File: config.mk
export PLATFORM = ihp-sg13g2
export DESIGN_NAME = julia_frame_dispatcher_flat
export DESIGN_NICKNAME = d
export VERILOG_FILES = /design/src/rtl/julia_frame_dispatcher_if.sv /design/src/rtl/julia_frame_dispatcher.sv /design/src/flat_wrapper.sv
export SDC_FILE = /design/constraint.sdc
export NUM_CORES = 1
export LEC_CHECK = 0
export BUFFER_PORTS_ARGS = -buffer_cell sg13g2_buf_2
export CAP_MARGIN = 20
export CORE_AREA = 30 30 258 306
export CTS_BUF_LIST = sg13g2_buf_4
export CTS_CLUSTER_DIAMETER = 100
export DETAILED_ROUTE_END_ITERATION = 6
export DIE_AREA = 0 0 288 336
export GPL_TIMING_DRIVEN = 0
export PLACE_DENSITY = 0.82
export SYNTH_ARGS = -nofsm -noshare
export SYNTH_HDL_FRONTEND = slang
export SYNTH_SLANG_ARGS = --single-unit
File: constraint.sdc
create_clock -name clk_i -period 2.65 [get_ports clk_i]
set_input_delay 0.3975 -clock clk_i [delete_from_list [all_inputs] [get_ports clk_i]]
set_output_delay 0.3975 -clock clk_i [all_outputs]
set_load 0.01 [all_outputs]
File: src/rtl/julia_frame_dispatcher_if.sv
// Core operand/result handshake and pixel stream between the frame dispatcher and its neighbours.
// master = dispatcher side, slave = core + frame-buffer writer side.
interface julia_frame_dispatcher_if #(
    parameter int DATA_WIDTH     = 32,
    parameter int MAX_ITER_WIDTH = 16
);
    logic                             core_start_o;
    logic signed [DATA_WIDTH-1:0]     core_zx_o;
    logic signed [DATA_WIDTH-1:0]     core_zy_o;
    logic signed [DATA_WIDTH-1:0]     core_cx_o;
    logic signed [DATA_WIDTH-1:0]     core_cy_o;
    logic        [MAX_ITER_WIDTH-1:0] core_max_iter_o;
    logic        [MAX_ITER_WIDTH-1:0] core_iter_i;
    logic                             core_done_i;
    logic        [MAX_ITER_WIDTH-1:0] px_tdata_o;
    logic                             px_tvalid_o;
    logic                             px_tready_i;
    logic                             px_tuser_o;
    logic                             px_tlast_o;

    modport master (
        output core_start_o, core_zx_o, core_zy_o, core_cx_o, core_cy_o, core_max_iter_o,
        input  core_iter_i, core_done_i,
        output px_tdata_o, px_tvalid_o, px_tuser_o, px_tlast_o,
        input  px_tready_i
    );

    modport slave (
        input  core_start_o, core_zx_o, core_zy_o, core_cx_o, core_cy_o, core_max_iter_o,
        output core_iter_i, core_done_i,
        input  px_tdata_o, px_tvalid_o, px_tuser_o, px_tlast_o,
        output px_tready_i
    );
endinterface

File: src/rtl/julia_frame_dispatcher.sv
// Walks a width x height pixel grid, issuing one core job per pixel and streaming escape counts out.
// Per pixel: 3 cycles + core latency; a low px_tready_i holds the pixel and stalls the next issue.
// Optional JULIA_DISP_ABORT_EN adds abort_i to end a frame early after the in-flight core job drains.
module julia_frame_dispatcher #(
    parameter int INTEGER_BITS    = 8,
    parameter int FRACTIONAL_BITS = 24,
    parameter int DATA_WIDTH      = INTEGER_BITS + FRACTIONAL_BITS,
    parameter int MAX_ITER_WIDTH  = 16,
    parameter int DIM_BITS        = 11
) (
    input  logic                             clk_i,
    input  logic                             rst_i,
    input  logic                             frame_start_i,
    input  logic        [DIM_BITS-1:0]       width_i,
    input  logic        [DIM_BITS-1:0]       height_i,
    input  logic signed [DATA_WIDTH-1:0]     x0_i,
    input  logic signed [DATA_WIDTH-1:0]     y0_i,
    input  logic signed [DATA_WIDTH-1:0]     step_i,
    input  logic signed [DATA_WIDTH-1:0]     cx_i,
    input  logic signed [DATA_WIDTH-1:0]     cy_i,
    input  logic        [MAX_ITER_WIDTH-1:0] max_iter_i,
`ifdef JULIA_DISP_ABORT_EN
    input  logic                             abort_i,
`endif
    output logic                             busy_o,
    output logic                             frame_done_o,
    julia_frame_dispatcher_if.master         bus
);
    localparam logic [2:0] IDLE  = 3'd0;
    localparam logic [2:0] ISSUE = 3'd1;
    localparam logic [2:0] WAIT  = 3'd2;
    localparam logic [2:0] OUT   = 3'd3;
    localparam logic [2:0] FIN   = 3'd4;

    localparam logic [DIM_BITS-1:0] DIM_ONE = 1;

    logic [2:0]                      state;
    logic [DIM_BITS-1:0]             width_q, height_q, col, row;
    logic signed [DATA_WIDTH-1:0]    x0_q, step_q, cx_q, cy_q, zx, zy;
    logic [MAX_ITER_WIDTH-1:0]       max_iter_q, tdata_q;
    logic                            abort_req, abort_pend;
    logic                            last_col, last_row, handshake;

`ifdef JULIA_DISP_ABORT_EN
    assign abort_req = abort_i;
`else
    assign abort_req = 1'b0;
`endif

    assign last_col  = (col == width_q - DIM_ONE);
    assign last_row  = (row == height_q - DIM_ONE);
    assign handshake = (state == OUT) && bus.px_tready_i;

    always_ff @(posedge clk_i) begin
        if (rst_i) begin
            state      <= IDLE;
            width_q    <= '0;
            height_q   <= '0;
            col        <= '0;
            row        <= '0;
            x0_q       <= '0;
            step_q     <= '0;
            cx_q       <= '0;
            cy_q       <= '0;
            zx         <= '0;
            zy         <= '0;
            max_iter_q <= '0;
            tdata_q    <= '0;
            abort_pend <= 1'b0;
        end else begin
            case (state)
                IDLE: begin
                    if (frame_start_i) begin
                        width_q    <= width_i;
                        height_q   <= height_i;
                        x0_q       <= x0_i;
                        step_q     <= step_i;
                        cx_q       <= cx_i;
                        cy_q       <= cy_i;
                        max_iter_q <= max_iter_i;
                        col        <= '0;
                        row        <= '0;
                        zx         <= x0_i;
                        zy         <= y0_i;
                        abort_pend <= 1'b0;
                        state      <= (width_i == '0 || height_i == '0) ? FIN : ISSUE;
                    end
                end
                ISSUE: begin
                    // the core samples start on this edge, so an abort here still has a job to drain
                    if (abort_req) abort_pend <= 1'b1;
                    state <= WAIT;
                end
                WAIT: begin
                    if (bus.core_done_i) begin
                        if (abort_pend || abort_req) begin
                            abort_pend <= 1'b0;
                            state      <= FIN;
                        end else begin
                            tdata_q <= bus.core_iter_i;
                            state   <= OUT;
                        end
                    end else if (abort_req) begin
                        abort_pend <= 1'b1;
                    end
                end
                OUT: begin
                    if (abort_req) begin
                        state <= FIN;
                    end else if (handshake) begin
                        if (last_col && last_row) begin
                            state <= FIN;
                        end else if (last_col) begin
                            col   <= '0;
                            row   <= row + DIM_ONE;
                            zx    <= x0_q;
                            zy    <= zy - step_q;
                            state <= ISSUE;
                        end else begin
                            col   <= col + DIM_ONE;
                            zx    <= zx + step_q;
                            state <= ISSUE;
                        end
                    end
                end
                FIN:     state <= IDLE;
                default: state <= IDLE;
            endcase
        end
    end

    assign busy_o       = (state != IDLE);
    assign frame_done_o = (state == FIN);

    assign bus.core_start_o    = (state == ISSUE);
    assign bus.core_zx_o       = zx;
    assign bus.core_zy_o       = zy;
    assign bus.core_cx_o       = cx_q;
    assign bus.core_cy_o       = cy_q;
    assign bus.core_max_iter_o = max_iter_q;

    assign bus.px_tdata_o  = tdata_q;
    assign bus.px_tvalid_o = (state == OUT);
    assign bus.px_tuser_o  = (state == OUT) && (col == '0) && (row == '0);
    assign bus.px_tlast_o  = (state == OUT) && last_col;
endmodule

File: src/flat_wrapper.sv
// flat-port wrapper written by rule: the top's interface ports become plain ports
module julia_frame_dispatcher_flat 
#(
    parameter int INTEGER_BITS    = 8,
    parameter int FRACTIONAL_BITS = 24,
    parameter int DATA_WIDTH      = INTEGER_BITS + FRACTIONAL_BITS,
    parameter int MAX_ITER_WIDTH  = 16,
    parameter int DIM_BITS        = 11
)
  (clk_i, rst_i, frame_start_i, width_i, height_i, x0_i, y0_i, step_i, cx_i, cy_i, max_iter_i, busy_o, frame_done_o, bus_core_start_o, bus_core_zx_o, bus_core_zy_o, bus_core_cx_o, bus_core_cy_o, bus_core_max_iter_o, bus_core_iter_i, bus_core_done_i, bus_px_tdata_o, bus_px_tvalid_o, bus_px_tuser_o, bus_px_tlast_o, bus_px_tready_i);
  julia_frame_dispatcher_if #(.DATA_WIDTH(DATA_WIDTH), .MAX_ITER_WIDTH(MAX_ITER_WIDTH)) bus_i ();
  input  logic clk_i;
  input  logic rst_i;
  input  logic frame_start_i;
  input  logic        [DIM_BITS-1:0] width_i;
  input  logic        [DIM_BITS-1:0] height_i;
  input  logic signed [DATA_WIDTH-1:0] x0_i;
  input  logic signed [DATA_WIDTH-1:0] y0_i;
  input  logic signed [DATA_WIDTH-1:0] step_i;
  input  logic signed [DATA_WIDTH-1:0] cx_i;
  input  logic signed [DATA_WIDTH-1:0] cy_i;
  input  logic        [MAX_ITER_WIDTH-1:0] max_iter_i;
  output logic busy_o;
  output logic frame_done_o;
  output wire logic [$bits(bus_i.core_start_o)-1:0] bus_core_start_o;
  output wire logic [$bits(bus_i.core_zx_o)-1:0] bus_core_zx_o;
  output wire logic [$bits(bus_i.core_zy_o)-1:0] bus_core_zy_o;
  output wire logic [$bits(bus_i.core_cx_o)-1:0] bus_core_cx_o;
  output wire logic [$bits(bus_i.core_cy_o)-1:0] bus_core_cy_o;
  output wire logic [$bits(bus_i.core_max_iter_o)-1:0] bus_core_max_iter_o;
  input wire logic [$bits(bus_i.core_iter_i)-1:0] bus_core_iter_i;
  input wire logic [$bits(bus_i.core_done_i)-1:0] bus_core_done_i;
  output wire logic [$bits(bus_i.px_tdata_o)-1:0] bus_px_tdata_o;
  output wire logic [$bits(bus_i.px_tvalid_o)-1:0] bus_px_tvalid_o;
  output wire logic [$bits(bus_i.px_tuser_o)-1:0] bus_px_tuser_o;
  output wire logic [$bits(bus_i.px_tlast_o)-1:0] bus_px_tlast_o;
  input wire logic [$bits(bus_i.px_tready_i)-1:0] bus_px_tready_i;
  assign bus_core_start_o = bus_i.core_start_o;
  assign bus_core_zx_o = bus_i.core_zx_o;
  assign bus_core_zy_o = bus_i.core_zy_o;
  assign bus_core_cx_o = bus_i.core_cx_o;
  assign bus_core_cy_o = bus_i.core_cy_o;
  assign bus_core_max_iter_o = bus_i.core_max_iter_o;
  assign bus_i.core_iter_i = bus_core_iter_i;
  assign bus_i.core_done_i = bus_core_done_i;
  assign bus_px_tdata_o = bus_i.px_tdata_o;
  assign bus_px_tvalid_o = bus_i.px_tvalid_o;
  assign bus_px_tuser_o = bus_i.px_tuser_o;
  assign bus_px_tlast_o = bus_i.px_tlast_o;
  assign bus_i.px_tready_i = bus_px_tready_i;
  julia_frame_dispatcher #(.INTEGER_BITS(INTEGER_BITS), .FRACTIONAL_BITS(FRACTIONAL_BITS), .DATA_WIDTH(DATA_WIDTH), .MAX_ITER_WIDTH(MAX_ITER_WIDTH), .DIM_BITS(DIM_BITS)) u_core (.clk_i(clk_i), .rst_i(rst_i), .frame_start_i(frame_start_i), .width_i(width_i), .height_i(height_i), .x0_i(x0_i), .y0_i(y0_i), .step_i(step_i), .cx_i(cx_i), .cy_i(cy_i), .max_iter_i(max_iter_i), .busy_o(busy_o), .frame_done_o(frame_done_o), .bus(bus_i));
endmodule
==> results.py, run 1 <==
metrics = {
    "timing": {
        "setup_violations": 0,
        "timing.final.crit_share_pct": 99.00,
        "tightest_slew_ns": 0.3842,
        "hold_violations": 0,
        "maxSlewViolCount": 0,
        "grt_setup_unrepaired": "yes",
        "holdWs_ns": 0.1395,
        "relSlewSlack_pct": 84.68,
        "period_needed_ns": 2.623,
        "finalWorstSetupSlack_ns": 0.02655,
        "finClkSkew_ns": 0.03325,
        "fmax_mhz": 381.2,
        "drv_fanout": 0,
    },
    "cts": {
        "cts_hold_buf": 0,
        "cts_tree": "built",
        "cts_buffers": 43,
        "htree_num_levels": 3,
        "cts.sink_count": 271,
        "clk_pin_slew_ns": 0.06,
        "clk_path_buf_depth": 3,
        "clk_latency_ns": 0.42,
        "cts_root_buf": "buf_4",
    },
    "drt": {
        "drtIter0Drc": 1786,
        "num_vias": 18854,
        "drtAntennaViolNets": 0,
        "metal4WireLength_um": 11640,
        "wl_metal3_um": 40770,
        "wl_per_cell_um": 32.04,
        "firstDrtPassIters": 5,
        "via_per_inst": 6.149,
        "drc": 0,
        "drt-total-wl_um": 98240,
        "wl_metal2_um": 45540,
    },
    "setup_path": {
        "reg2reg_to": "u_core.bus.core_zx_o[21]$_SDFFE_PP0P_",
        "cp_cell_sequence": "buf_4 -> or4_1 -> buf_8 -> nor4_2 -> and3_2 -> xnor2_1 -> a21o_1 -> nand4_1 -> buf_2 -> o21ai_1 -> a21o_1 -> buf_8 -> buf_8 -> buf_2 -> buf_4 -> buf_2 -> buf_4 -> nor2_1 -> nor3_1",
        "cp_max_fo": 8,
        "cp_data_arrival_time_ns": 2.89,
        "slowest_stage": "and3_2",
        "critPathLaunch": "u_core.width_q[0]$_SDFFE_PP0P_",
        "critPathCaptureType": "register",
        "worstRegToRegCells": 19,
        "r2r_slack_ns": 0.03,
        "cp-start-kind": "register",
        "required_ns": 2.92,
        "cpPeakStageDelay_ns": 0.20,
        "timing.rr.start": "u_core.width_q[0]$_SDFFE_PP0P_",
        "cpLargestDelayFamily": "buffers and inverters",
        "critPathBufInv": 9,
        "worstSetupPathType": "register to register",
    },
    "grt": {
        "overflow": 0,
        "grt_pass1_vias": 17469,
        "grt_max_degree": 9,
        "grt_pass1_wl_um": 137800,
        "antenna_found_initial": 0,
        "track_usage_pct": 12.70,
    },
    "synthesis": {
        "synth_area_leaders": "dfrbpq_1 (43%), nand2_1 (11%), a21oi_1 (9.3%), buf_1 (4.4%), o21ai_1 (3.9%)",
        "synthCells": 2202,
        "avgSynthCellArea_um2": 13.93,
        "synth_top_flop_cell": "dfrbpq_1",
        "yosysWarnings": 1,
        "ys_seq_elements": 271,
        "synth_area_leader_cell": "dfrbpq_1",
        "synth_top_area_share_pct": 43.28,
        "synth_area_um2": 30680,
        "synth.distinct_cells": 40,
        "yosysSeqAreaShare_pct": 43.28,
    },
    "finish": {
        "diodes": 0,
        "final_nets": 3280,
        "final_cells": 3066,
        "drive_above_1_share_pct": 18.56,
        "design_area_um2": 38480,
        "area_growth_pct": 25.43,
        "finalCoreUtilization_pct": 62.14,
    },
    "power": {
        "p_per_area_nw_per_um2": 279.3,
        "ir_worst_vdd_v": 0.005779,
        "p_leak_uw": 1.644,
    },
    "placement": {
        "port_buffers": 383,
        "dp_slack_ns": -0.6478,
        "placed_cell_area_um2": 37030,
        "placedCellCount": 2982,
        "place_hpwl_um": 81130,
        "finalWeightedCongestion": 0.5932,
    },
    "floorplanning": {
        "std_cell_rows": 72,
        "start_util_pct": 49.54,
        "tap_cells": 0,
        "coreArea_um2": 61920,
        "dieHeight_um": 336,
        "dieWidth_um": 288,
        "io_pins": 385,
        "dieArea_um2": 96770,
    },
    "status": {
        "status": "finished, final reports clean",
    },
    "worst_hold_path": {
        "hold_end": "u_core.step_q[31]$_SDFFE_PP0P_",
        "min_from": "step_i[31]",
        "holdCritPathClass": "primary input to register",
        "whs_path_depth": 3,
    },
    "run": {
        "drv_cap": 0,
    },
}
[area by class of cell]
type                            count  area, µm²
Timing Repair Buffer              552       5017
Clock inverter                      1      5.443
Buffer                            235       2074
Clock buffer                       49      711.2
Fill cell                        3363      23440
Inverter                           82      453.6
Tie cell                          271       1967
Sequential cell                   271      13290
Multi-Input combinational cell   1605      14960
[power by group]
group / internal, µW / switching, µW
Clock: 684 / 982
Sequential: 5970 / 137
Combinational: 1210 / 1770
Total: 7860 / 2880
[cell usage in the layout, fill, tap and decap left out, types with 10 or more instances in the layout]
| cell type | Yosys | layout |
|---|---|---|
| nand2_1 | 479 | 476 |
| buf_2 | 35 | 430 |
| a21oi_1 | 315 | 314 |
| buf_1 | 186 | 312 |
| tiehi | 1 | 271 |
| dfrbpq_1 | 271 | 262 |
| nor2_1 | 152 | 151 |
| o21ai_1 | 132 | 132 |
| inv_1 | 81 | 81 |
| buf_4 | 16 | 76 |
| xnor2_1 | 72 | 72 |
| nor3_1 | 67 | 65 |
| nand2b_1 | 38 | 38 |
| nand3_1 | 37 | 37 |
| a22oi_1 | 37 | 37 |
| a21o_1 | 31 | 31 |
| xor2_1 | 30 | 30 |
| nor2b_1 | 29 | 28 |
| and2_1 | 28 | 28 |
| a221oi_1 | 27 | 27 |
| mux2_1 | 21 | 21 |
| nor4_1 | 20 | 15 |
| nand4_1 | 15 | 15 |
| buf_8 | 4 | 13 |
| or3_1 | 13 | 13 |
| or2_1 | 12 | 12 |
| nand3b_1 | 12 | 12 |
| and3_1 | 13 | 12 |
| nor4_2 | 5 | 10 |
[synth_stat cells (all sizes together) (37+ instances only)]
cell,instances
dfrbpq,271
buf,243
a21oi,317
nor3,72
a22oi,37
xnor2,72
o21ai,132
nand2b,39
inv,82
nand3,37
nor2,153
nand2,479
[flip-flops by register name, indices dropped and copies added, names as in the netlist, 16 cells and up]
name,flops
u_core.bus.core_cx_o,32
u_core.bus.core_cy_o,32
u_core.bus.core_zx_o,32
u_core.bus.core_zy_o,32
u_core.step_q,32
u_core.x0_q,32
u_core.bus.core_max_iter_o,16
u_core.bus.px_tdata_o,16
[cells by family (layout without fill, tap and decap cells)]
kind of cell	after synthesis	in the layout	synth area share, %
xor+xnor	102	102	4.826
compound gates	545	545	17.23
other cells	1	271	0.02366
buf+inv	325	919	8.257
mux	21	21	1.242
simple gates	937	937	25.14
flops	271	271	43.28
[routing by layer]
layer	part of all wire, %	vias to the layer above	GRT usage [%]
Metal5	0.30	-	0
Metal4	12	56	2.447
Metal3	42	1197	18.87
Metal2	46	8623	31.12
Metal1	-	8978	-
[timing repair]
action	CTS	global route
pin swaps	11	39
setup endpoints to repair	83	74
gates resized for setup	56	48
setup buffers	8	34
[how the worst max path moves through the flow]
| stage | end | slack [ns] | cells after the start |
|---|---|---|---|
| 2_1_floorplan | u_core.row[10]$_SDFFE_PP0P_ | 0.32 | 20 |
| 3_3_place_gp | u_core.row[10]$_SDFFE_PP0P_ | 0.01 | 20 |
| 5_1_grt | u_core.bus.core_zy_o[30]$_SDFFE_PP0P_ | -0.07 | 18 |
| 6_report | u_core.bus.core_zx_o[21]$_SDFFE_PP0P_ | 0.03 | 19 |
| 4_1_cts | u_core.bus.core_zy_o[18]$_SDFFE_PP0P_ | -0.009 | 21 |
| 3_5_place_dp | u_core.bus.core_zy_o[18]$_SDFFE_PP0P_ | -0.65 | 20 |
[tightest hold or removal path, stage by stage]
cell and delay [ns]:
buf_2 0.06, nand2_1 0.03, a21oi_1 0.05
[stage by stage]
stage                     total power, µW  TNS [ns]
after global placement               8689         0
after floorplan                      7869         0
after detailed placement             8926    -29.26
after global routing                11140   -0.5720
final                               10750         0
after CTS                           10590  -0.02124
(Power assumes the default switching activity.)
==> inputs of run 2 (changes only) <==
Settings changed: CORE_AREA 30 30 258 306 to 30 30 323 385, CTS_BUF_LIST sg13g2_buf_4 to sg13g2_buf_16, DIE_AREA 0 0 288 336 to 0 0 353 415, PLACE_DENSITY 0.82 to 0.56, SLEW_MARGIN set to 30.
==> run 2 against run 1 <==
Effect of this change:
- sequential power up 0.7%
- sequential share of layout area is 1.6 points lower
- combinational power grew 3%
- wire length rose by 11%
- design area rose by 4.7%
- first-iteration DRC count down 40%
- register-to-register slack gained 0.05 ns
- die area is 51% higher
- power increased by 24%
- maximum frequency increased by 1.8%
- utilization is 23 points lower
- largest power group unchanged
- highest routed layer unchanged
==> results.py, run 2 (synthesized netlist as in run 1, its figures left out) <==
metrics = {
    "drt": {
        "firstDrtPassIters": 5,
        "num_vias": 17990,
        "drtIter0Drc": 1071,
        "wl_per_cell_um": 35.53,
        "drc": 0,
        "drtAntennaViolNets": 0,
        "drt-total-wl_um": 109300,
        "via_per_inst": 5.849,
    },
    "timing": {
        "fmax_mhz": 388.0,
        "finClkSkew_ns": 0.009501,
        "drv_fanout": 0,
        "relSlewSlack_pct": 82.93,
        "grt_setup_unrepaired": "yes",
        "tightest_slew_ns": 0.4280,
        "timing.final.crit_share_pct": 97.27,
        "setup_violations": 0,
        "period_needed_ns": 2.578,
        "finalWorstSetupSlack_ns": 0.07247,
        "finalSetupTns_ns": 0,
        "maxSlewViolCount": 0,
        "hold_violations": 0,
    },
    "floorplanning": {
        "io_pins": 385,
        "tap_cells": 0,
        "start_util_pct": 29.85,
        "std_cell_rows": 93,
        "dieWidth_um": 353,
        "dieArea_um2": 146500,
        "dieHeight_um": 415,
        "coreArea_um2": 102800,
    },
    "run": {
        "drv_cap": 0,
    },
    "setup_path": {
        "cp-start-kind": "register",
        "required_ns": 2.80,
        "slowest_stage": "a221oi_1",
        "critPathBufInv": 3,
        "cp_data_arrival_time_ns": 2.73,
        "cpPeakStageDelay_ns": 0.22,
        "worstRegToRegCells": 17,
        "crit_top_cell": "a221oi_1",
        "cp_max_fo": 7,
        "worstSetupPathType": "register to register",
        "cp_cell_sequence": "buf_8 -> nand2b_2 -> a221oi_1 -> or2_1 -> nand3_1 -> a21oi_2 -> a221oi_1 -> buf_4 -> o21ai_1 -> and3_2 -> and4_1 -> o21ai_1 -> buf_1 -> a221oi_1 -> nand3b_1 -> mux2_1 -> a21oi_2",
        "cpLargestDelayFamily": "simple AND/OR/NAND/NOR gates",
        "critPathCaptureType": "register",
        "cp.depth": 17,
    },
    "finish": {
        "final_common_cell": "nand2_1",
        "diodes": 0,
        "multi_input_area_um2": 15040,
        "register_area_um2": 13290,
        "drive_above_1_share_pct": 18.89,
        "final_nets": 3290,
        "mostFrequentLayoutCells": "nand2_1 (475), buf_2 (420), buf_1 (319), a21oi_1 (307), tiehi (271)",
        "finalCoreUtilization_pct": 39.21,
        "area_growth_pct": 31.35,
        "nFillCells": 6735,
    },
    "cts": {
        "htree_num_levels": 3,
        "clk_latency_ns": 0.28,
        "clk_path_buf_depth": 3,
        "cts_root_buf": "buf_16",
        "cts_buffers": 43,
        "cts_tree": "built",
        "clk_pin_slew_ns": 0.03,
        "cts.sink_count": 271,
    },
    "power": {
        "p_per_area_nw_per_um2": 330.5,
        "p_total_uw": 13320,
        "switchingPower_uw": 3355,
        "p_int_uw": 9958,
        "pwr-share-comb_pct": 23.1,
        "p_clk_share_pct": 30.7,
        "swShare_pct": 25.19,
        "pwr-share-seq_pct": 46.2,
        "p_leak_uw": 4.075,
        "ir_worst_vdd_v": 0.008980,
    },
    "worst_hold_path": {
        "holdCritPathClass": "primary input to register",
        "whs_path_depth": 3,
    },
    "grt": {
        "grt_pass1_vias": 17712,
        "track_usage_pct": 9.464,
        "antenna_found_initial": 0,
        "overflow": 0,
        "grt_max_degree": 9,
        "grt_pass1_wl_um": 150900,
    },
    "status": {
        "status": "finished, final reports clean",
    },
    "placement": {
        "place_hpwl_um": 90310,
        "dp_slack_ns": -0.7181,
        "finalWeightedCongestion": 0.5861,
        "port_buffers": 383,
    },
}
-- run 2: what timing repair did --
action | in CTS | in global routing
hold buffers | 0 | 0
gates resized for setup | 62 | 73
cloned | 0 | 0
setup buffers | 16 | 37
endpoints found under the setup margin | 85 | 80
pin swaps | 15 | 55
-- run 2: final timing paths --
| path | endpoint | slack [ns] | start |
|---|---|---|---|
| max | u_core.bus.core_zy_o[30]$_SDFFE_PP0P_ | 0.07 | u_core.step_q[1]$_SDFFE_PP0P_ |
| min | u_core.step_q[7]$_SDFFE_PP0P_ | 0.29 | step_i[7] |
| max reg2reg | u_core.bus.core_zy_o[30]$_SDFFE_PP0P_ | 0.07 | u_core.step_q[1]$_SDFFE_PP0P_ |
| min reg2reg | u_core.x0_q[15]$_SDFFE_PP0P_ | 0.30 | u_core.x0_q[15]$_SDFFE_PP0P_ |
-- run 2: cell type report --
| type | count | share of cell area, % |
|---|---|---|
| clock inverter | 1 | 0.01351 |
| clock buffer | 49 | 5.516 |
| timing repair buffer | 563 | 13.02 |
| sequential | 271 | 32.97 |
| buffer | 234 | 5.165 |
| inverter | 82 | 1.117 |
| multi-input combinational | 1605 | 37.32 |
| tie | 271 | 4.881 |
-- run 2: metal layers --
| metal | track usage (%) | wire length, µm |
|---|---|---|
| Metal4 | 1.010 | 6184 |
| Metal5 | 0 | 76 |
| Metal3 | 15.73 | 50890 |
| Metal2 | 21.82 | 52130 |
-- run 2: power groups by stage --
stage	clock network (µW)	logic, µW	registers, µW
after floorplan	0	1660	6210
after global placement	0	2620	6180
after detailed placement	0	2820	6190
after CTS	4130	2920	6150
after global routing	4300	3360	6170
final	4090	3070	6150
-- run 2: metrics by stage --
| stage | std cells | instance area (µm²) | hold slack, ns |
|---|---|---|---|
| final | 3076 | 40290 | 0.2882 |
| after global placement | 2855 | 36110 | 0.2845 |
| after CTS | 3046 | 39660 | 0.2280 |
| after floorplan | 2472 | 32640 | 0.2766 |
| after global routing | 3076 | 40290 | 0.2176 |
| after detailed placement | 2982 | 37030 | 0.2885 |
-- run 2: tightest hold or removal path, delay by kind of cell --
family                 cells  cell delay [ns]
and+or+nand+nor            1             0.03
buffers and inverters      1             0.06
AOI/OAI and AO/OA          1             0.05
